`src/rtl/reg_arb_pkg.sv`:
```
// Shared types and constants for the register-map access arbiter.
package reg_arb_pkg;

   localparam int REG_ADDR_W = 16;
   localparam int REG_DATA_W = 16;

   // Value returned in rsp_rdata on any error response
   localparam logic [REG_DATA_W-1:0] ERR_DATA_DEF = 16'hDEAD;

   typedef enum logic [1:0] {
      ARB_IDLE    = 2'd0,
      ARB_ISSUE   = 2'd1,
      ARB_RD_WAIT = 2'd2,
      ARB_RESP    = 2'd3
   } arb_state_t;

   // Unsigned 16-bit range check; the highest legal address itself is legal
   function automatic logic addr_in_range(input logic [REG_ADDR_W-1:0] addr,
                                          input logic [REG_ADDR_W-1:0] addr_max);
      return (addr <= addr_max);
   endfunction

endpackage

```
`src/rtl/reg_access_arbiter_if.sv`:
```
// Request/response bus of the requesters plus the register-map access port.
// The slave modport is the arbiter's view, master is the environment's view.
interface reg_access_arbiter_if #(
   parameter int NUM_REQ = 2
);
   logic [NUM_REQ-1:0]    req_valid;
   logic [NUM_REQ-1:0]    req_write;
   logic [NUM_REQ*16-1:0] req_addr;
   logic [NUM_REQ*16-1:0] req_wdata;
   logic [NUM_REQ-1:0]    req_ready;
   logic [NUM_REQ-1:0]    rsp_valid;
   logic                  rsp_err;
   logic [15:0]           rsp_rdata;
   logic                  busy;
   logic                  reg_read_index;
   logic                  reg_data_index;
   logic [15:0]           reg_addr;
   logic [15:0]           reg_data;
   logic [15:0]           reg_read_out;
   logic                  read_data_en;

   modport slave (
      input  req_valid, req_write, req_addr, req_wdata, reg_read_out, read_data_en,
      output req_ready, rsp_valid, rsp_err, rsp_rdata, busy,
             reg_read_index, reg_data_index, reg_addr, reg_data
   );

   modport master (
      output req_valid, req_write, req_addr, req_wdata, reg_read_out, read_data_en,
      input  req_ready, rsp_valid, rsp_err, rsp_rdata, busy,
             reg_read_index, reg_data_index, reg_addr, reg_data
   );
endinterface

```
`src/rtl/reg_access_arbiter_rr.sv`:
```
// Combinational round-robin pick: first requester at or after ptr, wrapping.
// The rotating pointer itself is owned by the parent.
module rr_arbiter #(
   parameter  int N    = 2,
   localparam int IDXW = (N > 1) ? $clog2(N) : 1
) (
   input  logic [N-1:0]    req,
   input  logic [IDXW-1:0] ptr,
   input  logic            enable,
   output logic [N-1:0]    gnt,
   output logic [IDXW-1:0] gnt_idx
);

   logic w_found;

   // Scan requesters starting at ptr; the first hit wins
   always_comb begin
      gnt     = '0;
      gnt_idx = '0;
      w_found = 1'b0;
      for (int k = 0; k < N; k++) begin
         int   j;
         logic w_hit;
         j       = int'(ptr) + k;
         j       = (j >= N) ? (j - N) : j;
         w_hit   = enable && req[IDXW'(j)] && !w_found;
         gnt     = gnt | (N'(w_hit) << j);
         gnt_idx = w_hit ? IDXW'(j) : gnt_idx;
         w_found = w_found | w_hit;
      end
   end

endmodule

```
`src/rtl/reg_access_arbiter.sv`:
```
// Shares the single register-map access port between NUM_REQ requesters:
// round-robin grant, one transaction in flight, read-return wait with timeout
// and an address-range check that answers illegal addresses without touching the map.
module reg_access_arbiter
   import reg_arb_pkg::*;
#(
   parameter int                     NUM_REQ    = 2,
   parameter logic [REG_ADDR_W-1:0]  ADDR_MAX   = 16'h01FF,
   parameter int                     RD_TIMEOUT = 16,
   parameter logic [REG_DATA_W-1:0]  ERR_DATA   = ERR_DATA_DEF
) (
   input  logic                 eim_clk,
   input  logic                 eim_rst_n,
   reg_access_arbiter_if.slave  bus
);

   localparam int IDXW = (NUM_REQ > 1) ? $clog2(NUM_REQ) : 1;
   localparam int CNTW = $clog2(RD_TIMEOUT + 1);
   localparam logic [CNTW-1:0] CNT_LIMIT = CNTW'(RD_TIMEOUT);

   arb_state_t              r_state;
   logic [IDXW-1:0]         r_ptr;
   logic [IDXW-1:0]         r_owner;
   logic                    r_write;
   logic [CNTW-1:0]         r_cnt;
   logic [NUM_REQ-1:0]      r_rsp_valid;
   logic                    r_rsp_err;
   logic [REG_DATA_W-1:0]   r_rsp_rdata;
   logic                    r_reg_read_index;
   logic                    r_reg_data_index;
   logic [REG_ADDR_W-1:0]   r_reg_addr;
   logic [REG_DATA_W-1:0]   r_reg_data;

   logic                    w_idle;
   logic [NUM_REQ-1:0]      w_gnt;
   logic [IDXW-1:0]         w_gnt_idx;
   logic [IDXW-1:0]         w_ptr_nxt;
   logic [REG_ADDR_W-1:0]   w_sel_addr;
   logic [REG_DATA_W-1:0]   w_sel_wdata;
   logic                    w_sel_write;
   logic [NUM_REQ-1:0]      w_owner_oh;
   logic [CNTW-1:0]         w_cnt_inc;

   assign w_idle = (r_state == ARB_IDLE);

   rr_arbiter #(.N(NUM_REQ)) u_rr (
      .req     (bus.req_valid),
      .ptr     (r_ptr),
      .enable  (w_idle),
      .gnt     (w_gnt),
      .gnt_idx (w_gnt_idx)
   );

   // Select the granted requester's command and derive next-pointer / counter values
   always_comb begin
      w_sel_addr  = bus.req_addr[REG_ADDR_W*int'(w_gnt_idx) +: REG_ADDR_W];
      w_sel_wdata = bus.req_wdata[REG_DATA_W*int'(w_gnt_idx) +: REG_DATA_W];
      w_sel_write = bus.req_write[w_gnt_idx];
      w_ptr_nxt   = (w_gnt_idx == IDXW'(NUM_REQ - 1)) ? '0 : (w_gnt_idx + IDXW'(1'b1));
      w_owner_oh  = NUM_REQ'(1'b1) << r_owner;
      // Saturating increment: the timeout counter never wraps
      w_cnt_inc   = (r_cnt == CNT_LIMIT) ? r_cnt : (r_cnt + CNTW'(1'b1));
   end

   // Transaction sequencer: accept, strobe the map, wait for read data, respond once
   always_ff @(posedge eim_clk or negedge eim_rst_n) begin
      if (!eim_rst_n) begin
         r_state          <= ARB_IDLE;
         r_ptr            <= '0;
         r_owner          <= '0;
         r_write          <= 1'b0;
         r_cnt            <= '0;
         r_rsp_valid      <= '0;
         r_rsp_err        <= 1'b0;
         r_rsp_rdata      <= '0;
         r_reg_read_index <= 1'b0;
         r_reg_data_index <= 1'b0;
         r_reg_addr       <= '0;
         r_reg_data       <= '0;
      end else begin
         // Strobes and the response are single-cycle pulses unless re-armed below
         r_reg_read_index <= 1'b0;
         r_reg_data_index <= 1'b0;
         r_rsp_valid      <= '0;
         r_rsp_err        <= 1'b0;
         r_rsp_rdata      <= '0;
         case (r_state)
            ARB_IDLE: begin
               if (|w_gnt) begin
                  r_owner <= w_gnt_idx;
                  r_write <= w_sel_write;
                  r_ptr   <= w_ptr_nxt;
                  if (addr_in_range(w_sel_addr, ADDR_MAX)) begin
                     r_state          <= ARB_ISSUE;
                     r_reg_addr       <= w_sel_addr;
                     r_reg_data       <= w_sel_wdata;
                     r_reg_data_index <= w_sel_write;
                     r_reg_read_index <= ~w_sel_write;
                  end else begin
                     // Illegal address: answer directly, the map is never touched
                     r_state     <= ARB_RESP;
                     r_rsp_valid <= w_gnt;
                     r_rsp_err   <= 1'b1;
                     r_rsp_rdata <= ERR_DATA;
                  end
               end else begin
                  r_state <= ARB_IDLE;
               end
            end
            ARB_ISSUE: begin
               r_cnt <= '0;
               if (r_write) begin
                  r_state     <= ARB_RESP;
                  r_rsp_valid <= w_owner_oh;
               end else if (bus.read_data_en) begin
                  r_state     <= ARB_RESP;
                  r_rsp_valid <= w_owner_oh;
                  r_rsp_rdata <= bus.reg_read_out;
               end else begin
                  r_state <= ARB_RD_WAIT;
               end
            end
            ARB_RD_WAIT: begin
               if (bus.read_data_en) begin
                  r_state     <= ARB_RESP;
                  r_rsp_valid <= w_owner_oh;
                  r_rsp_rdata <= bus.reg_read_out;
               end else if (w_cnt_inc == CNT_LIMIT) begin
                  r_state     <= ARB_RESP;
                  r_cnt       <= w_cnt_inc;
                  r_rsp_valid <= w_owner_oh;
                  r_rsp_err   <= 1'b1;
                  r_rsp_rdata <= ERR_DATA;
               end else begin
                  r_cnt <= w_cnt_inc;
               end
            end
            ARB_RESP: begin
               r_state <= ARB_IDLE;
            end
            default: begin
               r_state <= ARB_IDLE;
            end
         endcase
      end
   end

   // Accept is only offered in IDLE and is forced low while reset is asserted
   assign bus.req_ready      = w_gnt & {NUM_REQ{eim_rst_n}};
   assign bus.rsp_valid      = r_rsp_valid;
   assign bus.rsp_err        = r_rsp_err;
   assign bus.rsp_rdata      = r_rsp_rdata;
   assign bus.busy           = ~w_idle;
   assign bus.reg_read_index = r_reg_read_index;
   assign bus.reg_data_index = r_reg_data_index;
   assign bus.reg_addr       = r_reg_addr;
   assign bus.reg_data       = r_reg_data;

endmodule

```
`src/flat_wrapper.sv`:
```
// flat-port wrapper written by rule: the top's interface ports become plain ports
module reg_access_arbiter_flat import reg_arb_pkg::*;
#(
   parameter int                     NUM_REQ    = 2,
   parameter logic [REG_ADDR_W-1:0]  ADDR_MAX   = 16'h01FF,
   parameter int                     RD_TIMEOUT = 16,
   parameter logic [REG_DATA_W-1:0]  ERR_DATA   = ERR_DATA_DEF
)
  (eim_clk, eim_rst_n, bus_req_valid, bus_req_write, bus_req_addr, bus_req_wdata, bus_reg_read_out, bus_read_data_en, bus_req_ready, bus_rsp_valid, bus_rsp_err, bus_rsp_rdata, bus_busy, bus_reg_read_index, bus_reg_data_index, bus_reg_addr, bus_reg_data);
  reg_access_arbiter_if #(.NUM_REQ(NUM_REQ)) bus_i ();
  input  logic eim_clk;
  input  logic eim_rst_n;
  input wire logic [$bits(bus_i.req_valid)-1:0] bus_req_valid;
  input wire logic [$bits(bus_i.req_write)-1:0] bus_req_write;
  input wire logic [$bits(bus_i.req_addr)-1:0] bus_req_addr;
  input wire logic [$bits(bus_i.req_wdata)-1:0] bus_req_wdata;
  input wire logic [$bits(bus_i.reg_read_out)-1:0] bus_reg_read_out;
  input wire logic [$bits(bus_i.read_data_en)-1:0] bus_read_data_en;
  output wire logic [$bits(bus_i.req_ready)-1:0] bus_req_ready;
  output wire logic [$bits(bus_i.rsp_valid)-1:0] bus_rsp_valid;
  output wire logic [$bits(bus_i.rsp_err)-1:0] bus_rsp_err;
  output wire logic [$bits(bus_i.rsp_rdata)-1:0] bus_rsp_rdata;
  output wire logic [$bits(bus_i.busy)-1:0] bus_busy;
  output wire logic [$bits(bus_i.reg_read_index)-1:0] bus_reg_read_index;
  output wire logic [$bits(bus_i.reg_data_index)-1:0] bus_reg_data_index;
  output wire logic [$bits(bus_i.reg_addr)-1:0] bus_reg_addr;
  output wire logic [$bits(bus_i.reg_data)-1:0] bus_reg_data;
  assign bus_i.req_valid = bus_req_valid;
  assign bus_i.req_write = bus_req_write;
  assign bus_i.req_addr = bus_req_addr;
  assign bus_i.req_wdata = bus_req_wdata;
  assign bus_i.reg_read_out = bus_reg_read_out;
  assign bus_i.read_data_en = bus_read_data_en;
  assign bus_req_ready = bus_i.req_ready;
  assign bus_rsp_valid = bus_i.rsp_valid;
  assign bus_rsp_err = bus_i.rsp_err;
  assign bus_rsp_rdata = bus_i.rsp_rdata;
  assign bus_busy = bus_i.busy;
  assign bus_reg_read_index = bus_i.reg_read_index;
  assign bus_reg_data_index = bus_i.reg_data_index;
  assign bus_reg_addr = bus_i.reg_addr;
  assign bus_reg_data = bus_i.reg_data;
  reg_access_arbiter #(.NUM_REQ(NUM_REQ), .ADDR_MAX(ADDR_MAX), .RD_TIMEOUT(RD_TIMEOUT), .ERR_DATA(ERR_DATA)) u_core (.eim_clk(eim_clk), .eim_rst_n(eim_rst_n), .bus(bus_i));
endmodule
```
`config.mk`:
```
export PLATFORM = ihp-sg13g2
export DESIGN_NAME = reg_access_arbiter_flat
export DESIGN_NICKNAME = d
export VERILOG_FILES = /design/src/rtl/reg_arb_pkg.sv /design/src/rtl/reg_access_arbiter_if.sv /design/src/rtl/reg_access_arbiter_rr.sv /design/src/rtl/reg_access_arbiter.sv /design/src/flat_wrapper.sv
export SDC_FILE = /design/constraint.sdc
export NUM_CORES = 1
export LEC_CHECK = 0
export BUFFER_PORTS_ARGS = -buffer_cell sg13g2_buf_2
export CAP_MARGIN = 30
export CORE_MARGIN = 20
export CORE_UTILIZATION = 44
export CTS_CLUSTER_DIAMETER = 60
export DETAILED_ROUTE_END_ITERATION = 8
export PLACE_DENSITY_LB_ADDON = 0.15
export SYNTH_ARGS = -nofsm -noshare
export SYNTH_HDL_FRONTEND = slang
export SYNTH_SLANG_ARGS = --single-unit
```
`constraint.sdc`:
```
create_clock -name eim_clk -period 1 [get_ports eim_clk]
set_input_delay 0.15 -clock eim_clk [delete_from_list [all_inputs] [get_ports eim_clk]]
set_output_delay 0.15 -clock eim_clk [all_outputs]
set_load 0.01 [all_outputs]
```
# Yosys cells after proc, flatten, opt, wreduce, memory -nomap -nowiden
# Cells that the tools add are included.
[op_classes]
n_addsub = 5
multipliers = 0
div = 0
n_lt_le_gt_ge = 6
n_eq_ne = 7
shifts = 5
muxes = 46
bitwise = 4
reduce_logical = 10
[op_table]
columns = ["operator", "n"]
rows = [
  ["2-to-1 mux 16 bit", 6],
  ["2-to-1 mux 32 bit", 2],
  ["indexed part select 32 x 6 -> 16 bit", 2],
  ["left shift 1 x 32 -> 2 bit", 2],
  ["case mux 16 bit (3 select lines)", 1],
  ["2-to-1 mux 2 bit", 11],
  ["2-to-1 mux 1 bit", 20],
  ["<= comparator 16 x 9 -> 1 bit (second input constant)", 1],
  ["equality test 5 bit (second input constant)", 2],
  ["2-to-1 mux 5 bit", 2],
  ["case mux 5 bit (2 select lines)", 1],
  ["case mux 2 bit (4 select lines)", 1],
  ["< comparator 1 x 3 -> 1 bit (second input constant)", 2],
  ["case mux 2 bit (3 select lines)", 1],
  ["adder 5 x 1 -> 5 bit (second input constant)", 1],
  ["equality test 2 bit (second input constant)", 2],
  ["AND reduction 2 bit", 2],
  ["logical AND 1 bit", 3],
  ["!= test 3 x 2 -> 1 bit (second input constant)", 1],
  ["AND reduction 3 bit", 1],
  ["subtractor 1 x 2 -> 3 bit (second input constant)", 1],
  ["subtractor 2 x 2 -> 3 bit (second input constant)", 1],
  ["adder 1 x 1 -> 2 bit (second input constant)", 1],
  ["bitwise AND 2 bit", 1],
  ["14 further kinds", 15],
]
[totals]
register_bits = 63
latch_bits = 0
mem_bits_rw = 0
rom_bits = 0
inputBits = 87
out_inout_bits = 56
elab_cells = 95
mem_count = 0

# Longest topological paths before layout
# Gate-level depths: netlist (run 1).
[depth]
ltp_word = 15
ltp_mapped = 7
mapped_depth_nobuf = 5

# Hierarchy
# Synthesis (run 1) repeated with hierarchy kept, for this count alone.
[hier_totals]
cells_unflattened = 250
hier_area_um2 = 5303.4
[by_module_without_submodules]
columns = ["module", "instances", "cells_each", "area_each_um2", "seq_area_each_um2"]
rows = [
  ["reg_access_arbiter", 1, 246, 5268.9, 3086.3],
  ["rr_arbiter", 1, 4, 34.5, 0.0],
]

# Worst setup path before layout (run 1)
# Ideal clock, no wire load.
[synth_timing]
kind = "flip-flop to flip-flop"
from = "register u_core.r_state[0]"
to = "register u_core.r_reg_data[0], in the netlist u_core.bus.reg_data[0]"
setup_time_ps = 122
arrival_ps = 945
required_time_ps = 878
slack_ps = -67
path_stages_with_launch = 7
path_buffers = 1
period_less_slack_ps = 1067
cell_sequence = "dfrbpq_1 > nor2_2 > inv_2 > nor3_2 > buf_1 > mux2_1 > mux2_1"
[synth_between]
elab_chain_len = 8
word_cells_on_any_way = 15
cone_classes = "order compare (1); shift (4); mux (2); bitwise (1); reduce/logical (7)"
[synth_lines]
columns = ["element", "line", "rtl"]
rows = [
  ["start, declared", "reg_access_arbiter.sv:21", "arb_state_t r_state;"],
  ["start signal, assigned", "reg_access_arbiter.sv:68", "r_state <= ARB_IDLE;"],
  ["start signal, assigned", "reg_access_arbiter.sv:94", "r_state <= ARB_ISSUE;"],
  ["start signal, assigned", "reg_access_arbiter.sv:101", "r_state <= ARB_RESP;"],
  ["zero test 2 bit (*)", "reg_access_arbiter.sv:44, reg_access_arbiter.sv:87", ""],
  ["logical AND 1 bit", "reg_access_arbiter_rr.sv:26", "w_hit = enable && req[IDXW'(j)] && !w_found;"],
  ["zero test 1 bit", "reg_access_arbiter_rr.sv:26", ""],
  ["logical AND 1 bit", "reg_access_arbiter_rr.sv:26", ""],
  ["2-to-1 mux 1 bit / left shift 1 x 32 -> 2 bit (equally long branches)", "reg_access_arbiter_rr.sv:28, reg_access_arbiter_rr.sv:27", ""],
  ["indexed part select 32 x 6 -> 16 bit / bitwise OR 2 bit (equally long branches)", "reg_access_arbiter.sv:56, reg_access_arbiter_rr.sv:27", ""],
  ["<= comparator 16 x 9 -> 1 bit / OR reduction 2 bit (equally long branches)", "reg_arb_pkg.sv:20, reg_access_arbiter.sv:89", ""],
  ["AND reduction 3 bit (no source line)", "-", ""],
  ["end signal, assigned", "reg_access_arbiter.sv:96", "r_reg_data <= w_sel_wdata;"],
  ["end, declared", "reg_access_arbiter.sv:32", "logic [REG_DATA_W-1:0] r_reg_data;"],
]
# Every way passes the cells marked *; elsewhere a longest branch is shown, timed or not.
# A chain may end at the register's enable or synchronous reset.

# Worst setup path after layout (run 1)
[layout_timing]
from = "register u_core.r_state[0]"
to = "output port bus_req_ready[0]"
[layout_between]
elab_chain_len = 7
word_cells_on_any_way = 9
cone_classes = "shift (2); bitwise (2); reduce/logical (5)"
[layout_lines]
columns = ["element", "line", "rtl"]
rows = [
  ["zero test 2 bit (*)", "reg_access_arbiter.sv:44", "assign w_idle = (r_state == ARB_IDLE);"],
  ["logical AND 1 bit", "reg_access_arbiter_rr.sv:26", ""],
  ["zero test 1 bit", "reg_access_arbiter_rr.sv:26", ""],
  ["logical AND 1 bit", "reg_access_arbiter_rr.sv:26", ""],
  ["left shift 1 x 32 -> 2 bit", "reg_access_arbiter_rr.sv:27", "gnt = gnt | (N'(w_hit) << j);"],
  ["bitwise OR 2 bit (*)", "reg_access_arbiter_rr.sv:27", ""],
  ["bitwise AND 2 bit (*)", "reg_access_arbiter.sv:149", "assign bus.req_ready = w_gnt & {NUM_REQ{eim_rst_n}};"],
  ["end, declared", "flat_wrapper.sv:19", "output wire logic [$bits(bus_i.req_ready)-1:0] bus_req_ready;"],
]
# Marks and branches as above.

==> results of run 1 <==
-- flip-flops by register name, summed over array words and instances, names as in the netlist --
| signal | cells |
|---|---|
| u_core.r_cnt | 5 |
| u_core.bus.reg_read_index | 1 |
| u_core.r_write | 1 |
| u_core.r_ptr | 1 |
| u_core.bus.reg_data_index | 1 |
| u_core.bus.rsp_rdata | 16 |
| u_core.bus.rsp_valid | 2 |
| u_core.r_owner | 1 |
| u_core.bus.reg_data | 16 |
| u_core.r_state | 2 |
| u_core.bus.reg_addr | 16 |
| u_core.bus.rsp_err | 1 |
-- synthesized netlist by cell type (all sizes together) (2+ instances only) --
master	number	share of area (%)
dfrbpq	63	57
mux2	52	17
nand3	28	4.7
and2	18	3.0
buf	15	4.2
o21ai	15	2.5
nand2	8	1.1
nor2	8	1.1
inv	7	0.73
nand3b	6	1.4
nor3	6	1.1
a21oi	5	0.93
nand2b	5	0.83
nor4	4	1.2
a21o	3	0.70
a22oi	3	0.60
nand4	3	0.60
nor2b	2	0.33
-- metrics by stage --
step	cell area, um^2	total power, uW	setup WS, ns
CTS	7710	8070	-0.200
detailed placement	7080	6040	-0.161
finish	8010	8270	-0.175
global route	8010	8620	-0.240
floorplan	5460	5200	-0.0325
global placement	7080	6000	-0.147
-- cells by family (layout without fill, tap and decap cells) --
family | count (synthesis) | after routing
buf+inv | 22 | 244
compound gates | 26 | 26
simple gates | 91 | 91
xor+xnor | 1 | 1
mux | 52 | 52
flops | 63 | 63
-- cells in the final DEF (no fill, tap or decap), drive strengths merged --
cell type / n
nand2: 8
nor4: 4
nor3: 6
nand3b: 6
and2: 18
nor2b: 2
dlygate4sd3: 7
mux2: 52
nand4: 3
buf: 229
inv: 8
a22oi: 3
o21ai: 15
a21oi: 5
nand2b: 5
nand3: 28
and4: 1
or3: 1
nor2: 8
or2: 1
dfrbpq: 63
a21o: 3
xnor2: 1
-- power groups by stage --
stage	sequential, uW	combinational [uW]	clock [uW]
floorplan	4340	859	0
global placement	4250	1750	0
detailed placement	4270	1780	0
CTS	4240	1900	1940
global route	4290	2290	2040
finish	4260	2110	1900
-- worst register-to-register path: cells and delay by family (launching register included) --
kind                   cells  stage delay, ns
buffers and inverters      4            0.33
multiplexers               2            0.29
flip-flops                 1            0.19
AND/OR/NAND/NOR            2            0.19
-- timing repair --
action / CTS / global route
hold buffers: 5 / 2
gates resized for setup: 13 / 34
pin swaps: 3 / 29
setup buffers: 10 / 9
endpoints found under the hold margin: 5 / 2
endpoints found under the setup margin: 46 / 59
-- metal layers --
metal	wire, um	part of all wire, %	vias to the layer above
Metal1	-	-	1408
Metal2	7000	52	1167
Metal3	6120	46	39
Metal4	255	1.9	0
Metal5	0	0	-
-- path summary, 6_finish.rpt --
path / to / cells past startpoint
hold / removal: u_core.bus.rsp_rdata[7] / 3
setup / recovery: bus_req_ready[0] / 6
setup reg to reg: u_core.bus.reg_data[11] / 8
hold reg to reg: u_core.bus.reg_addr[15] / 1
min in group asynchronous: u_core.bus.reg_read_index / 2
max in group asynchronous: u_core.bus.reg_addr[4] / 3
-- layout make-up --
cell class	count	area share, %
Clock buffer	17	4.89
Clock inverter	1	0.0680
Inverter	7	0.521
Multi-Input combinational cell	170	26.4
Sequential cell	63	38.6
Timing Repair Buffer	219	29.4
==> reports/results.ini, run 1 <==
[layout]
final_util_pct = 68.3
n_antenna_cell = 0
area_growth_pct = 47.1
multiInputGateArea_um2 = 2120
register_area_um2 = 3100
num-fill-cells = 567
layout-drive-gt1-share_pct = 44.9
fin_nets = 565
instances_no_fill = 477

[timing]
setup_ws_ns = -0.175
fin_worst_skew_ns = 0.00291
post-route-min-period_ns = 1.18
drv_fanout = 1
relSlewSlack_pct = 91.7
report.final.hold_viol_count = 0
maxClockFrequency_mhz = 851
totalNegativeSetupSlack_ns = -3.45
timing_worst_slew_pin_value_ns = 0.209
report.final.setup_viol = 36
rsz0062_at_grt = yes
final-max-slew-violation-count = 0
min_period_over_period_pct = 118
hold_slack_ns = 0.0197

[global_routing]
use_metal3_pct = 13.3
top_usage_layer = Metal2
initial_antenna_violation_count = 0
grt_pass1_wl_um = 19700
groute.layer.metal4.usage_pct = 0
congestion_overflow_gr = 0
first_global_vias = 2795
grt_max_degree = 17
grt.metal2_usage_pct = 18.8
total_routing_usage_reported_by_global_routing_pct = 7.87

[detailed_routing]
antenna_violating_nets_post_route = 0
postRouteWirelength_um = 13400
via_count = 2614
remaining_drc_errors = 0
drt_pass1_iterations = 4
number_of_drc_markers_in_iteration_0 = 129
avgRoutedWirePerCell_um = 28.0
drt-vias-per-instance = 5.48

[floorplan]
row_count = 28
chipHeight_um = 151
n_tap_cell = 0
fp.dieArea_um2 = 22900
design.core.area_um2 = 11700
initial_core_util_pct = 46.4
boundaryPins = 143
die_w_um = 151

[setup_path]
cp_data_required_time_ns = 0.85
critical_path.endpoint_type = output pin
critical_path_class = reg -> out
critPathBufInv = 3
critical-path-max-stage-delay_ns = 0.19
cp_cell_sequence = nor2_2, buf_2, nand2_2, buf_8, nor3_2, buf_2
critPathMaxFanout = 2
slack_of_the_worst_reg_to_reg_path_ns = -0.13
crit_slowest_cell = dfrbpq_2
crit_family = buffers and inverters
cp_common_cell = buf_2
startpoint_type = flip-flop
setup.worst_path.start = u_core.r_state[0]
worst_r2r_startpoint = u_core.r_state[0]
worstPathArrival_ns = 1.03

[yosys]
postSynthRegisterBits = 63
synth_comb_area_leader = multiplexers
syn_avg_cell_area_um2 = 21.4
synthSimpleGateAreaFrac_pct = 16.1
yosysSeqAreaShare_pct = 56.7
ys_types = 32
xor_and_xnor_fraction_of_the_mapped_netlist_area_pct = 0.266
synth_area_um2 = 5450
yosys_warnings = 1
syn_nets = 342
netlist_instances = 255
ys.flop_type = dfrbpq_1
synth_compound_gate_area_share_pct = 4.73
synth.area.mux_share_pct = 17.3

[run_status]
failed_checks = max-fanout violations, negative setup slack
outcome = complete, but fails checks

[power_and_ir_drop]
p_sw_uw = 1780
internal-power_uw = 6480
peakVddDrop_uv = 13600
swShare_pct = 21.6
seqPwrFrac_pct = 51.5
power_density_nw_per_um2 = 1030
power_leakage_uw = 0.299
clock_power_share_pct = 23.0
comb_power_share_pct = 25.5

[clocking]
cts.reportedPaths.clkPinSlew_ns = 0.03
ctsRootBufferMaster = buf_4
cts_tree = built
cts-buffers-inserted = 17
clock_latency_ns = 0.32
tritoncts_num_sinks = 63
cts.htree.levels = 4
ctsLongestPathBuffers = 2

[job]
max_cap_violations = 0

[placement]
dp_hpwl_um = 10400
port-buffer-count = 141
placed_cells = 437
gp_congestion = 0.613

[min_path]
class_of_the_most_critical_hold_timing_path = in -> reg
min_from = bus_reg_read_out[7]

Note: power is estimated with default switching activity, not from simulation.
==> inputs of run 2 (changes only) <==
--- a/config.mk
+++ b/config.mk
@@ -14,4 +14,5 @@
 export PLACE_DENSITY_LB_ADDON = 0.15
 export SYNTH_ARGS = -nofsm -noshare
 export SYNTH_HDL_FRONTEND = slang
+export SYNTH_HIERARCHICAL = 1
 export SYNTH_SLANG_ARGS = --single-unit
==> run 2 against run 1 <==
Net effect: the run still ends with max-fanout violations, negative setup slack unresolved; non-clock buffer count decreased by 4; sequential cell count stayed put; first-iteration DRC count shrank 37%; via count is 4.7% lower; die area fell by 1.9%; combinational power shrank 6%; core utilization is 0.65 points lower; critical endpoint is now u_core/bus.reg_data[14]; highest routed layer unchanged.
==> reports/results.ini, run 2 <==
[run_status]
outcome = complete, but fails checks
failed_checks = max-fanout violations, negative setup slack

[global_routing]
grt_pass1_wl_um = 18600  ; -5.5%
first_global_vias = 2681  ; -4.1%
total_routing_usage_reported_by_global_routing_pct = 7.73  ; -0.14 points
grt_max_degree = 17  ; unchanged
congestion_overflow_gr = 0  ; unchanged
initial_antenna_violation_count = 0  ; unchanged

[setup_path]
critPathMaxFanout = 5  ; +3
crit_end = u_core/bus.reg_data[14]
slack_of_the_worst_reg_to_reg_path_ns = -0.25  ; -0.12 ns
worstPathArrival_ns = 1.46  ; +0.43 ns
critical_path.reg2reg.endpoint = u_core/bus.reg_data[14]
critical_path_class = reg -> reg
cp_data_required_time_ns = 1.21  ; +0.36 ns
worst_r2r_startpoint = u_core/r_state[1]
critical_path.endpoint_type = flip-flop
register_to_register_path_depth = 8  ; unchanged
setup.worst_path.start = u_core/r_state[1]
startpoint_type = flip-flop

[placement]
dp_hpwl_um = 10200  ; -2.1%
pre_cts_slack_ns = -0.299  ; -0.137 ns
detailed_place.area_um2 = 7040  ; -0.49%
port-buffer-count = 141  ; unchanged
gp_congestion = 0.559  ; -8.9%

[layout]
most-common-layout-cells = 151 x buf_2, 63 x dfrbpq_1, 48 x mux2_1, 39 x buf_1
final_area_um2 = 7830  ; -2.2%
area_growth_pct = 47.7
fin_nets = 557  ; -1.4%
layout-drive-gt1-share_pct = 43.7  ; -1.2 points
final_common_cell = buf_2
n_antenna_cell = 0  ; unchanged

[timing]
final-max-slew-violation-count = 0  ; unchanged
drv_fanout = 1  ; unchanged
totalNegativeSetupSlack_ns = -9.87  ; -6.42 ns
hold_slack_ns = 0.0149  ; -0.00475 ns
fin_worst_skew_ns = 0.00187  ; -0.00104 ns
min_period_over_period_pct = 125  ; +7.1 points
report.final.hold_viol_count = 0  ; unchanged
report.final.setup_viol = 56  ; +56%
post-route-min-period_ns = 1.25  ; +0.0712 ns
setup_ws_ns = -0.247  ; -0.0712 ns
rsz0062_at_grt = yes
maxClockFrequency_mhz = 802  ; -5.7%
relSlewSlack_pct = 91.3  ; -0.43 points
timing_worst_slew_pin_value_ns = 0.219  ; +0.0107 ns

[clocking]
cts.reportedPaths.clkPinSlew_ns = 0.03  ; about the same
cts_tree = built
ctsLongestPathBuffers = 2  ; unchanged
cts.htree.levels = 4  ; unchanged
tritoncts_num_sinks = 63  ; unchanged
clock_latency_ns = 0.33  ; about the same
cts-buffers-inserted = 17  ; unchanged
ctsRootBufferMaster = buf_4

[detailed_routing]
drt-vias-per-instance = 5.31  ; -3.0%
number_of_drc_markers_in_iteration_0 = 81  ; -37%
drt_pass1_iterations = 4  ; unchanged
antenna_violating_nets_post_route = 0  ; unchanged
metal3WireLength_um = 5560  ; -9.1%
metal4_wirelength_um = 118  ; -54%
route.layer.metal2.wl_um = 7190  ; +2.7%
postRouteWirelength_um = 12900  ; -3.7%
via_count = 2492  ; -4.7%
avgRoutedWirePerCell_um = 27.5  ; -2.1%
top_metal_layer_carrying_routed_signals = Metal4
remaining_drc_errors = 0  ; unchanged

[yosys]
ys_types = 27  ; -16%
synthSimpleGateAreaFrac_pct = 16.5  ; +0.40 points
top_cell_types_by_occurrence_after_synthesis = 63 x dfrbpq_1, 48 x mux2_1, 25 x nand3_1
synth_largest_area_cell = dfrbpq_1
ys.flop_type = dfrbpq_1
synth.area.mux_share_pct = 17.9  ; +0.60 points
xor_and_xnor_fraction_of_the_mapped_netlist_area_pct = 0  ; -0.27 points
area_fraction_of_the_dominant_cell_type_after_synthesis_pct = 58.2  ; +1.5 points
post-synth-top-count-cell = dfrbpq_1
syn_avg_cell_area_um2 = 21.2  ; -0.68%
syn_nets = 337  ; -1.5%
synth_compound_gate_area_share_pct = 3.83  ; -0.90 points
synth_area_um2 = 5300  ; -2.6%
yosysSeqAreaShare_pct = 58.2  ; +1.5 points
post_synth_main_area_contributors = dfrbpq_1 58%, mux2_1 16%, nand3_1 4.3%
yosys_warnings = 5  ; +4
synth_comb_area_leader = multiplexers
postSynthRegisterBits = 63  ; unchanged
netlist_instances = 250  ; -2.0%

[floorplan]
initial_core_util_pct = 45.8  ; -0.63 points
die_w_um = 150  ; -0.98%
chipHeight_um = 150  ; -0.98%
n_tap_cell = 0  ; unchanged
row_count = 28  ; unchanged
design.core.area_um2 = 11600  ; -1.3%
boundaryPins = 143  ; unchanged
fp.dieArea_um2 = 22400  ; -1.9%

[min_path]
class_of_the_most_critical_hold_timing_path = in -> reg

[power_and_ir_drop]
finalPower_uw = 8130  ; -1.6%
power_leakage_uw = 0.300  ; +0.39%
peakVddDrop_uv = 17700  ; +30%
power_density_nw_per_um2 = 1040  ; +0.66%

[job]
max_cap_violations = 0  ; unchanged

## run 2: changes by cell type after synthesis, sizes merged, moves of 2 or more
cell / previous run / this run
nand3b: 6 / 4
nor3: 6 / 4
nand4: 3 / 6
o21ai: 15 / 13
nand2b: 5 / 3
and2: 18 / 13
nor2b: 2 / 9
nand3: 28 / 25
nor4: 4 / 6
a21o: 3 / 1
## run 2: kinds of logic after synthesis
| group | count (synthesis) |
|---|---|
| muxes | 52 |
| and+or+nand+nor | 93 |
| buffers and inverters | 21 |
| DFF | 63 |
| AOI/OAI and AO/OA | 21 |
## run 2: critical path, stage by stage (launching register included)
cell,delay (ns)
dfrbpq_1,0.18
nor2_2,0.08
and3_2,0.18
nand4_1,0.11
buf_2,0.11
a21oi_2,0.11
buf_8,0.12
buf_8,0.08
mux2_1,0.16
## run 2: final cells by class
cell class | count | area [um^2]
clock inverter | 1 | 5.44
fill | 556 | 3750
clock buffer | 17 | 392
timing repair buffer | 215 | 2230
sequential | 63 | 3090
multi-input combinational | 166 | 2070
inverter | 7 | 41.7
## run 2: report_power, final
group	internal [uW]	switching (uW)	total [uW]
Clock	1210	689	1890
Combinational	1080	907	1990
Sequential	4100	147	4250
Total	6390	1740	8130
## run 2: worst min-delay path by stage
stage,start,cells past startpoint,endpoint,slack (ns)
floorplan,bus_reg_read_out[13],1,u_core/bus.rsp_rdata[13],0.24
global placement,u_core/bus.reg_addr[15],1,u_core/bus.reg_addr[15],0.26
detailed placement,u_core/bus.reg_addr[10],1,u_core/bus.reg_addr[10],0.26
CTS,bus_reg_read_out[3],3,u_core/bus.rsp_rdata[3],0.006
global route,bus_reg_read_out[9],3,u_core/bus.rsp_rdata[9],0.003
finish,bus_reg_read_out[3],3,u_core/bus.rsp_rdata[3],0.01
## run 2: stage by stage
| stage | utilization (%) | std cells |
|---|---|---|
| floorplan | - | 250 |
| global placement | 60.8 | 434 |
| detailed placement | 60.8 | 434 |
| CTS | 65.8 | 463 |
| global route | 67.6 | 469 |
| finish | 67.6 | 469 |
## run 2: timing repair
action / in CTS / in global routing
pin swaps: 6 / 3
gates resized for setup: 14 / 14
setup endpoints to repair: 57 / 65
setup buffers: 6 / 8
hold endpoints to repair: 5 / 1
hold buffers: 5 / 1
## run 2: layer usage
| layer | track usage, % | up-vias |
|---|---|---|
| Metal1 | - | 1377 |
| Metal2 | 19.7 | 1091 |
| Metal3 | 12.1 | 24 |
| Metal4 | 0.0837 | 0 |
| Metal5 | 0 | - |
